$ cat src/rtl/pet_bus_pkg.sv
// Shared types and defaults for the RAM bus arbiter between the CPU bus master and SPI1.
package pet_bus_pkg;

    localparam int PKG_ADDR_WIDTH = 17;
    localparam int PKG_DATA_WIDTH = 8;
    localparam int CNT_W          = 4;

    typedef enum logic [1:0] {
        IDLE   = 2'd0,
        SETUP  = 2'd1,
        STROBE = 2'd2,
        DONE   = 2'd3
    } arb_state_t;

    typedef enum logic {
        REQ_CPU = 1'b0,
        REQ_SPI = 1'b1
    } requester_t;

endpackage

$ cat src/rtl/bus_strobe_timer.sv
// Loadable down-counter that times the RAM strobe window and flags its last cycle.
module bus_strobe_timer
    import pet_bus_pkg::*;
(
    input  logic             clk_i,
    input  logic             reset_i,
    input  logic             load_i,
    input  logic [CNT_W-1:0] load_val_i,
    input  logic             en_i,
    output logic             last_o
);

    logic [CNT_W-1:0] count_q, count_d;

    // NOTE: every variable written here gets a default first, so no path can infer a latch.
    always_comb begin
        count_d = count_q;
        if (load_i) begin
            count_d = load_val_i;
        end else if (en_i && (count_q != '0)) begin
            count_d = count_q - 1'b1;
        end
    end

    // NOTE: non-blocking assignments let every register sample pre-edge values.
    always_ff @(posedge clk_i) begin
        if (reset_i) begin
            count_q <= '0;
        end else begin
            count_q <= count_d;
        end
    end

    assign last_o = (count_q == '0);

endmodule

$ cat src/rtl/spi_cpu_bus_arbiter.sv
// Shares the board RAM bus between the CPU bus master and the SPI1 transaction port.
// Optional SPI anti-starvation streak limit is built when ARB_FAIRNESS_EN is defined.
module spi_cpu_bus_arbiter
    import pet_bus_pkg::*;
#(
    parameter int ADDR_WIDTH     = PKG_ADDR_WIDTH,
    parameter int DATA_WIDTH     = PKG_DATA_WIDTH,
    parameter int ACCESS_CYCLES  = 3,
    parameter int MAX_CPU_STREAK = 4
) (
    input  logic                  clk_i,
    input  logic                  reset_i,
    input  logic                  cpu_req_i,
    input  logic [ADDR_WIDTH-1:0] cpu_addr_i,
    input  logic                  cpu_rw_ni,
    input  logic [DATA_WIDTH-1:0] cpu_data_i,
    output logic [DATA_WIDTH-1:0] cpu_data_o,
    output logic                  cpu_ack_o,
    input  logic                  spi_valid_i,
    input  logic [ADDR_WIDTH-1:0] spi_addr_i,
    input  logic                  spi_rw_ni,
    input  logic [DATA_WIDTH-1:0] spi_data_i,
    output logic [DATA_WIDTH-1:0] spi_data_o,
    output logic                  spi_ready_o,
    output logic [ADDR_WIDTH-1:0] ram_addr_o,
    output logic [DATA_WIDTH-1:0] ram_data_o,
    input  logic [DATA_WIDTH-1:0] ram_data_i,
    output logic                  ram_oe_o,
    output logic                  ram_we_o,
    output logic                  busy_o
);

    if (ACCESS_CYCLES < 1 || ACCESS_CYCLES > 15) begin : g_bad_access_cycles
        $error("ACCESS_CYCLES must be in 1..15");
    end
    if (MAX_CPU_STREAK < 1 || MAX_CPU_STREAK > 15) begin : g_bad_streak
        $error("MAX_CPU_STREAK must be in 1..15");
    end

    localparam logic [CNT_W-1:0] STROBE_LOAD = CNT_W'(ACCESS_CYCLES - 1);

    arb_state_t            state_q, state_d;
    requester_t            winner_q, winner_d;
    logic [ADDR_WIDTH-1:0] addr_q, addr_d;
    logic                  rw_n_q, rw_n_d;
    logic [DATA_WIDTH-1:0] wdata_q, wdata_d;
    logic [DATA_WIDTH-1:0] cpu_rdata_q, cpu_rdata_d;
    logic [DATA_WIDTH-1:0] spi_rdata_q, spi_rdata_d;
    logic                  cpu_armed_q, cpu_armed_d;
    logic                  spi_armed_q, spi_armed_d;

    logic cpu_pend;
    logic spi_pend;
    logic grant_spi;
    logic strobe_last;
    logic cpu_done;
    logic spi_done;

    assign cpu_pend = cpu_req_i & cpu_armed_q;
    assign spi_pend = spi_valid_i & spi_armed_q;
    assign cpu_done = (state_q == DONE) && (winner_q == REQ_CPU);
    assign spi_done = (state_q == DONE) && (winner_q == REQ_SPI);

`ifdef ARB_FAIRNESS_EN
    localparam logic [CNT_W-1:0] STREAK_MAX = CNT_W'(MAX_CPU_STREAK);

    logic [CNT_W-1:0] streak_q, streak_d;

    assign grant_spi = spi_pend && (!cpu_pend || (streak_q == STREAK_MAX));

    // Only CPU grants that leave SPI waiting extend the streak.
    always_comb begin
        streak_d = streak_q;
        if (state_q == IDLE) begin
            if (!spi_pend || grant_spi) begin
                streak_d = '0;
            end else begin
                streak_d = streak_q + 1'b1;
            end
        end
    end

    always_ff @(posedge clk_i) begin
        if (reset_i) begin
            streak_q <= '0;
        end else begin
            streak_q <= streak_d;
        end
    end
`else
    assign grant_spi = spi_pend && !cpu_pend;
`endif

    bus_strobe_timer u_strobe_timer (
        .clk_i      (clk_i),
        .reset_i    (reset_i),
        .load_i     (state_q == SETUP),
        .load_val_i (STROBE_LOAD),
        .en_i       (state_q == STROBE),
        .last_o     (strobe_last)
    );

    always_comb begin
        state_d     = state_q;
        winner_d    = winner_q;
        addr_d      = addr_q;
        rw_n_d      = rw_n_q;
        wdata_d     = wdata_q;
        cpu_rdata_d = cpu_rdata_q;
        spi_rdata_d = spi_rdata_q;

        case (state_q)
            IDLE: begin
                if (cpu_pend || spi_pend) begin
                    state_d = SETUP;
                    if (grant_spi) begin
                        winner_d = REQ_SPI;
                        addr_d   = spi_addr_i;
                        rw_n_d   = spi_rw_ni;
                        wdata_d  = spi_data_i;
                    end else begin
                        winner_d = REQ_CPU;
                        addr_d   = cpu_addr_i;
                        rw_n_d   = cpu_rw_ni;
                        wdata_d  = cpu_data_i;
                    end
                end
            end
            SETUP: begin
                state_d = STROBE;
            end
            STROBE: begin
                if (strobe_last) begin
                    state_d = DONE;
                    // Read data lands straight in the winner's output register so it shows in DONE.
                    if (rw_n_q) begin
                        if (winner_q == REQ_CPU) begin
                            cpu_rdata_d = ram_data_i;
                        end else begin
                            spi_rdata_d = ram_data_i;
                        end
                    end
                end
            end
            DONE: begin
                state_d = IDLE;
            end
            default: begin
                state_d = IDLE;
            end
        endcase
    end

    // A level held high after completion stays disarmed until it drops for a cycle.
    always_comb begin
        cpu_armed_d = cpu_armed_q;
        spi_armed_d = spi_armed_q;
        if (!cpu_req_i) begin
            cpu_armed_d = 1'b1;
        end else if (cpu_done) begin
            cpu_armed_d = 1'b0;
        end
        if (!spi_valid_i) begin
            spi_armed_d = 1'b1;
        end else if (spi_done) begin
            spi_armed_d = 1'b0;
        end
    end

    always_ff @(posedge clk_i) begin
        if (reset_i) begin
            state_q     <= IDLE;
            winner_q    <= REQ_CPU;
            addr_q      <= '0;
            rw_n_q      <= 1'b0;
            wdata_q     <= '0;
            cpu_rdata_q <= '0;
            spi_rdata_q <= '0;
            cpu_armed_q <= 1'b1;
            spi_armed_q <= 1'b1;
        end else begin
            state_q     <= state_d;
            winner_q    <= winner_d;
            addr_q      <= addr_d;
            rw_n_q      <= rw_n_d;
            wdata_q     <= wdata_d;
            cpu_rdata_q <= cpu_rdata_d;
            spi_rdata_q <= spi_rdata_d;
            cpu_armed_q <= cpu_armed_d;
            spi_armed_q <= spi_armed_d;
        end
    end

    assign busy_o      = (state_q != IDLE);
    assign ram_addr_o  = busy_o ? addr_q : '0;
    assign ram_data_o  = (busy_o && !rw_n_q) ? wdata_q : '0;
    assign ram_oe_o    = (state_q == STROBE) && rw_n_q;
    assign ram_we_o    = (state_q == STROBE) && !rw_n_q;
    assign cpu_ack_o   = cpu_done;
    assign spi_ready_o = spi_done;
    assign cpu_data_o  = cpu_rdata_q;
    assign spi_data_o  = spi_rdata_q;

endmodule
$ cat config.mk
export PLATFORM = ihp-sg13g2
export DESIGN_NAME = spi_cpu_bus_arbiter
export DESIGN_NICKNAME = d
export VERILOG_FILES = /design/src/rtl/pet_bus_pkg.sv /design/src/rtl/bus_strobe_timer.sv /design/src/rtl/spi_cpu_bus_arbiter.sv
export SDC_FILE = /design/constraint.sdc
export NUM_CORES = 1
export LEC_CHECK = 0
export BUFFER_PORTS_ARGS = -buffer_cell sg13g2_buf_2
export CELL_PAD_IN_SITES_DETAIL_PLACEMENT = 2
export CELL_PAD_IN_SITES_GLOBAL_PLACEMENT = 2
export CORE_ASPECT_RATIO = 0.6
export CORE_MARGIN = 20
export CORE_UTILIZATION = 33
export DETAILED_ROUTE_END_ITERATION = 10
export GPL_TIMING_DRIVEN = 0
export PLACE_DENSITY_LB_ADDON = 0.1
export SYNTH_ARGS = -nofsm -noshare
export SYNTH_HDL_FRONTEND = slang
export SYNTH_SLANG_ARGS = --single-unit
$ cat constraint.sdc
create_clock -name clk_i -period 2.5 [get_ports clk_i]
set_clock_uncertainty 0.05 [all_clocks]
set_input_delay 0.125 -clock clk_i [delete_from_list [all_inputs] [get_ports clk_i]]
set_output_delay 0.125 -clock clk_i [all_outputs]
set_load 0.005 [all_outputs]
==> results of run 1 <==
-- critical path: stages, from the launching register on --
cell,delay [ns]
dfrbpq_1,0.25
nor2_2,0.17
inv_4,0.06
buf_1,0.18
a21oi_2,0.11
buf_8,0.10
buf_1,0.22
buf_8,0.15
buf_1,0.18
o21ai_1,0.10
a21oi_1,0.09
-- worst min path at each step --
stage,slack [ns],end,start
5_1_grt,0.03,spi_data_o[0]$_SDFFE_PP0P_,reset_i
3_3_place_gp,0.22,spi_data_o[0]$_SDFFE_PP0P_,reset_i
4_1_cts,0.03,spi_data_o[0]$_SDFFE_PP0P_,reset_i
3_5_place_dp,0.23,spi_data_o[0]$_SDFFE_PP0P_,reset_i
2_1_floorplan,0.16,cpu_armed_q$_SDFFE_PP1P_,cpu_req_i
6_report,0.04,spi_data_o[0]$_SDFFE_PP0P_,reset_i
-- flip-flops by register name (all words and copies together), names as in the netlist --
register and count:
addr_q 17, cpu_data_o 8, spi_data_o 8, wdata_q 8
u_strobe_timer.count_q 4, state_q 2, cpu_armed_q 1, rw_n_q 1
spi_armed_q 1, winner_q 1
-- layout make-up --
type / instances / area [um2]
Tie cell: 51 / 370
Multi-Input combinational cell: 230 / 2020
Clock buffer: 9 / 212
Clock inverter: 5 / 27.2
Sequential cell: 51 / 2500
Timing Repair Buffer: 125 / 1100
Buffer: 20 / 230
Fill cell: 951 / 6990
Inverter: 4 / 27.2
-- through the flow --
step	util	instance area, um2	worst slack, ns	hold slack (ns)	std cells
4_1_cts	0.481	6490	0.671	0.0283	495
6_report	0.481	6490	0.709	0.0436	495
3_5_place_dp	0.464	6250	0.699	0.226	481
3_3_place_gp	0.454	6130	1.38	0.221	464
2_1_floorplan	-	5150	1.57	0.156	356
5_1_grt	0.481	6490	0.539	0.0332	495
-- synth_stat cells, drive strengths merged --
| library cell | number | share of area |
|---|---|---|
| nor3 | 1 | 0.0034 |
| nand4 | 2 | 0.0046 |
| nand2b | 4 | 0.0076 |
| nor2b | 5 | 0.011 |
| and4 | 2 | 0.0061 |
| tiehi | 1 | 0.0015 |
| and2 | 32 | 0.061 |
| mux2 | 1 | 0.0038 |
| nor2 | 10 | 0.017 |
| a22oi | 2 | 0.0045 |
| buf | 20 | 0.048 |
| a21oi | 73 | 0.14 |
| nand2 | 63 | 0.096 |
| o21ai | 32 | 0.061 |
| nand3 | 1 | 0.0019 |
| inv | 4 | 0.0057 |
| nand3b | 1 | 0.0027 |
| or2 | 1 | 0.0019 |
| dfrbpq | 51 | 0.52 |
-- logic make-up (layout without fill, tap and decap cells) --
family                 Yosys count  in the layout  synth area share
other                            1             51           0.00152
DFF                             51             51             0.522
AOI/OAI and AO/OA              107            107             0.205
and+or+nand+nor                122            122             0.214
muxes                            1              1           0.00379
buffers and inverters           24            163            0.0539
-- per-layer routing --
metal   up-vias  track usage  part of all wire
Metal1     1401            -                 -
Metal2     1178        0.185              0.53
Metal3       18        0.127              0.46
Metal4        0            0            0.0067
Metal5        -            0                 0
-- power groups by stage --
stage	sequential (uW)	combinational, uW	clock [uW]
after floorplan	1230	184	0
after global placement	1240	307	0
after detailed placement	1240	334	0
after CTS	1230	337	497
after global routing	1230	373	521
final	1230	332	488
==> metrics.txt, run 1 <==
Die Ht around 130 um; most common cell after layout, fill and taps aside buf_2; # port buffers approximately 110; # diodes 0; unique cell type count in the Yosys netlist 27; Req. time, crit path between 2 and 3 ns; CP startpoint state_q[0]$_SDFFE_PP0P_; Worst setup SP type register; max frequency about 560 MHz; post-CTS sizing 0; Pwr per Cell Area 316 mW/mm2; tap cell count 0; Clock Tree Root buf_8; largest net degree at the start of global routing 9; Worst-path clk slew roughly 0.03 ns; total of max-cap violations 0; area of the die approximately 0.026 mm2; number of synthesized register bits 51; ANT nets after route 0; Crit. End Element register; internal power 1610 uW; Yosys Warn Count 1; DR vias/cell approximately 5.2; CP arrival around 1.8 ns; worst vdd ir approximately 5.4 mV; switch share 0.212; global-route usage over all layers 0.0762; Clock Path Buffers 2; Setup crit end addr_q[7]$_SDFFE_PP0P_; Clock Latency Late Sink ~0.18 ns; DR WL Metal4 approximately 98 um; DRC violation count after routing 0; crit path kind reg2reg; vias in the first global route ~3000; H-tree level count 3; post-layout min period 1.79 ns; Leakage approximately 0.45 uW; clock share of power 0.238; total CTS buffers 9; sequential share of power 0.600; Final Hold Vio Count 0; routability cong. 0.559; iteration-0 DRC count of the detailed router 85; TritonRoute pass-1 iters 4; setup bufs post-CTS 0; RSZ-0062 raised after global routing no; worst rel slew slack 0.859; Synth-to-Final Area Change 35.7%; pins over their fanout limit 0; setup slack, reg-to-reg about 0.71 ns; Tcrit/Tclk final 0.716; initial core utilization 0.355; clock sink count 51; Detailed Place HPWL 12.2 mm; status finished clean; WL Metal2 7.75 mm; FF-to-FF End addr_q[7]$_SDFFE_PP0P_; commonest cells after routing, fill and taps aside buf_2 (115), a21oi_1 (72), nand2_1 (62); Metal3 WL between 6 and 7 mm; CTS Hold Bufs 0; fin nets approximately 560; Combinational Power Share 0.162; drt total wl between 10 and 15 mm; share of layout cells above drive strength 1 0.279; Critical R2R Launch state_q[0]$_SDFFE_PP0P_; Worst Reg2Reg Path Length in Cells 10; DR WL/cell ~30 um; HP Class in2reg; critical path fanouts, max 8; Final TNS setup 0 ns; GRT Residual Overflow 0; sequential fraction of the synthesis area 0.522; setup violators final 0; initial antenna violation count 0; Cells after Synth a little over 300; slew at the pin with the worst max-slew slack 0.353 ns; Row Count 23; Via Count around 2600; Die X about 200 um; max-slew violations 0; io pins 110; hold path cells 2; switching power about 430 uW; Core Area about 0.013 mm2; Final Power 2050 uW; Synth Cell Area 0.00478 mm2; CTS tree built; global-route wire length before repair ~22 mm; Syn Area/Cell between 15 and 20 um2
(Power assumes the default switching activity.)
==> inputs of run 2 (changes only) <==
Settings changed: CORE_UTILIZATION 33 to 28.
Clock period 2.5 ns to 1.48 ns, I/O delays scaled along.
==> metrics.txt, run 2 (synthesized netlist as in run 1, its figures left out) <==
worst rel slew slack 0.844 (-0.0149); Detailed Place HPWL 12.1 mm (-0.19%); setup violators final 0 (unchanged); Fillers 1172 (+23%); Via Count 2562 (-1.3%); ANT nets after route 0 (unchanged); Clock Path Buffers 2 (unchanged); crit path kind reg2reg; WL Metal2 7.51 mm (-3.1%); hold_ws 0.0127 ns (-0.0309 ns); Leakage 0.639 uW (+43%); drt total wl 14.7 mm (+0.71%); # port buffers 108 (unchanged); worst vdd ir 7.67 mV (+42%); commonest cells after routing, fill and taps aside buf_2 (117), a21oi_1 (72), nand2_1 (62); max-slew violations 0 (unchanged); total of max-cap violations 0 (unchanged); DRC violation count after routing 0 (unchanged); DR vias/cell 5.12 (-2.3%); Worst-path clk slew 0.03 ns (about the same); initial antenna violation count 0 (unchanged); Critical R2R Launch state_q[1]$_SDFFE_PP0P_; CTS tree built; HP Start spi_data_i[3]; CP max stage delay 0.22 ns (-0.03 ns); largest net degree at the start of global routing 9 (unchanged); slew at the pin with the worst max-slew slack 0.391 ns (+0.0373 ns); total CTS buffers 9 (unchanged); max frequency 733 MHz (+31%); clock sink count 51 (unchanged); Slowest-stage cell, CP dfrbpq_2; iteration-0 DRC count of the detailed router 106 (+25%); DR WL Metal4 17 um (-83%); H-tree level count 3 (unchanged); Reg with most FFs addr_q; worst setup slack after placement -0.301 ns (-1.00 ns); Die X 209 um (+6.8%); vias in the first global route 3072 (+2.7%); global-route wire length before repair 21.8 mm (-0.10%); Die Ht 141 um (+6.0%); Clock Latency Late Sink 0.18 ns (about the same); io pins 110 (unchanged); Worst setup SP type register; DR WL/cell 29.3 um (-0.30%); Setup WS post-layout 0.116 ns (-0.594 ns); status finished clean; Worst Reg2Reg Path Length in Cells 10 (unchanged); setup slack, reg-to-reg 0.12 ns (-0.59 ns); internal power 2740 uW (+70%); switch share 0.211 (-0.00102); area of the die 0.0295 mm2 (+13%); sequential share of power 0.597 (-0.003); share of layout cells above drive strength 1 0.286 (+0.00721); HP Class in2reg; Pwr per Cell Area 528 mW/mm2 (+67%); FF-to-FF End addr_q[7]$_SDFFE_PP0P_; Top delay family on crit path buffers and inverters; Tcrit/Tclk final 0.922 (+0.205); Crit. End Element register; TritonRoute pass-1 iters 4 (unchanged); hold path cells 3 (+1); RSZ-0062 raised after global routing no; Metal3 WL 7.14 mm (+6.3%); post-layout min period 1.36 ns (-0.426 ns); clock share of power 0.238 (about the same); pins over their fanout limit 0 (unchanged); Synth-to-Final Area Change 37.5%; CP arrival 1.37 ns (-0.42 ns); # diodes 0 (unchanged); Req. time, crit path 1.48 ns (-1.02 ns); Combinational Power Share 0.164 (+0.002); global-route usage over all layers 0.0677 (-0.00846); max reg flops 17 (unchanged); crit-path cells nor2_2, inv_4, buf_2, a21oi_2, buf_8, buf_4, buf_8, buf_2, o21ai_1, a21oi_1; initial core utilization 0.289 (-0.0660); GRT Residual Overflow 0 (unchanged); routability cong. 0.535 (-4.3%); most common cell after layout, fill and taps aside buf_2; Final Hold Vio Count 0 (unchanged); tap cell count 0 (unchanged); switching power 732 uW (+69%); critical path fanouts, max 8 (unchanged); Row Count 26 (+13%); Critical path buffers and inverters 6 (unchanged); Worst Hold Endpoint wdata_q[3]$_SDFFE_PP0P_; Core Area 0.0166 mm2 (+23%); fin nets 561 (+0.90%); Clock Tree Root buf_8
==> run 2: cell types whose count changed in the layout (fill, tap and decap cells not counted) <==
cell	delta
dfrbpq_1	-2
buf_1	-2
buf_2	+2
dfrbpq_2	+2
dlygate4sd3_1	+4
buf_4	+1
==> run 2: repair_timing <==
item,4_1_cts,5_1_grt
pin swaps,1,0
hold endpoints to repair,2,2
endpoints found under the setup margin,19,22
setup buffers,1,0
hold buffers,2,2
cloned,0,0
resized for setup,3,3
==> run 2: how the worst max path moves through the flow <==
| stage | from | endpoint | slack (ns) | cells after the start |
|---|---|---|---|---|
| 3_3_place_gp | state_q[1]$_SDFFE_PP0P_ | addr_q[2]$_SDFFE_PP0P_ | 0.35 | 7 |
| 3_5_place_dp | state_q[1]$_SDFFE_PP0P_ | addr_q[7]$_SDFFE_PP0P_ | -0.30 | 10 |
| 6_report | state_q[1]$_SDFFE_PP0P_ | addr_q[7]$_SDFFE_PP0P_ | 0.12 | 10 |
| 4_1_cts | state_q[1]$_SDFFE_PP0P_ | addr_q[7]$_SDFFE_PP0P_ | 0.008 | 10 |
| 5_1_grt | reset_i | addr_q[7]$_SDFFE_PP0P_ | 0.03 | 8 |
| 2_1_floorplan | state_q[0]$_SDFFE_PP0P_ | addr_q[16]$_SDFFE_PP0P_ | 0.55 | 7 |
==> run 2: cell type report <==
class / count / area [um2] / area share
sequential: 51 / 2500 / 0.381
multi-input combinational: 230 / 2020 / 0.307
timing repair buffer: 130 / 1190 / 0.180
tie: 51 / 370 / 0.0563
buffer: 20 / 230 / 0.0350
clock buffer: 9 / 212 / 0.0323
clock inverter: 5 / 27.2 / 0.00414
inverter: 4 / 27.2 / 0.00414
==> run 2: power groups by stage <==
stage | Combinational, uW | Clock [uW] | Sequential [uW]
global route | 643 | 900 | 2090
floorplan | 311 | 0 | 2070
global placement | 530 | 0 | 2090
finish | 571 | 828 | 2080
CTS | 578 | 856 | 2070
detailed placement | 566 | 0 | 2090
==> run 2: routing by layer <==
layer / vias up / part of all wire / global-route usage
Metal1: 1409 / - / -
Metal4: 0 / 0.0012 / 0
Metal5: - / 0 / 0
Metal2: 1151 / 0.51 / 0.153
Metal3: 2 / 0.49 / 0.121
==> run 2: worst reg2reg max path: cells and delay by family, from the launching register on <==
kind	cells	stage delay, ns
AND/OR/NAND/NOR	1	0.10
buffers and inverters	6	0.60
AO/OA/AOI/OAI	3	0.26
flip-flops	1	0.22
==> run 2: metrics by stage <==
step                cell area, um2  cells   util  setup TNS [ns]  power, uW
floorplan                     5150    356      -               0       2390
global placement              6130    464  0.370               0       2620
detailed placement            6250    481  0.377           -2.09       2660
CTS                           6530    498  0.395               0       3510
global route                  6580    500  0.397               0       3630
finish                        6580    500  0.397               0       3480
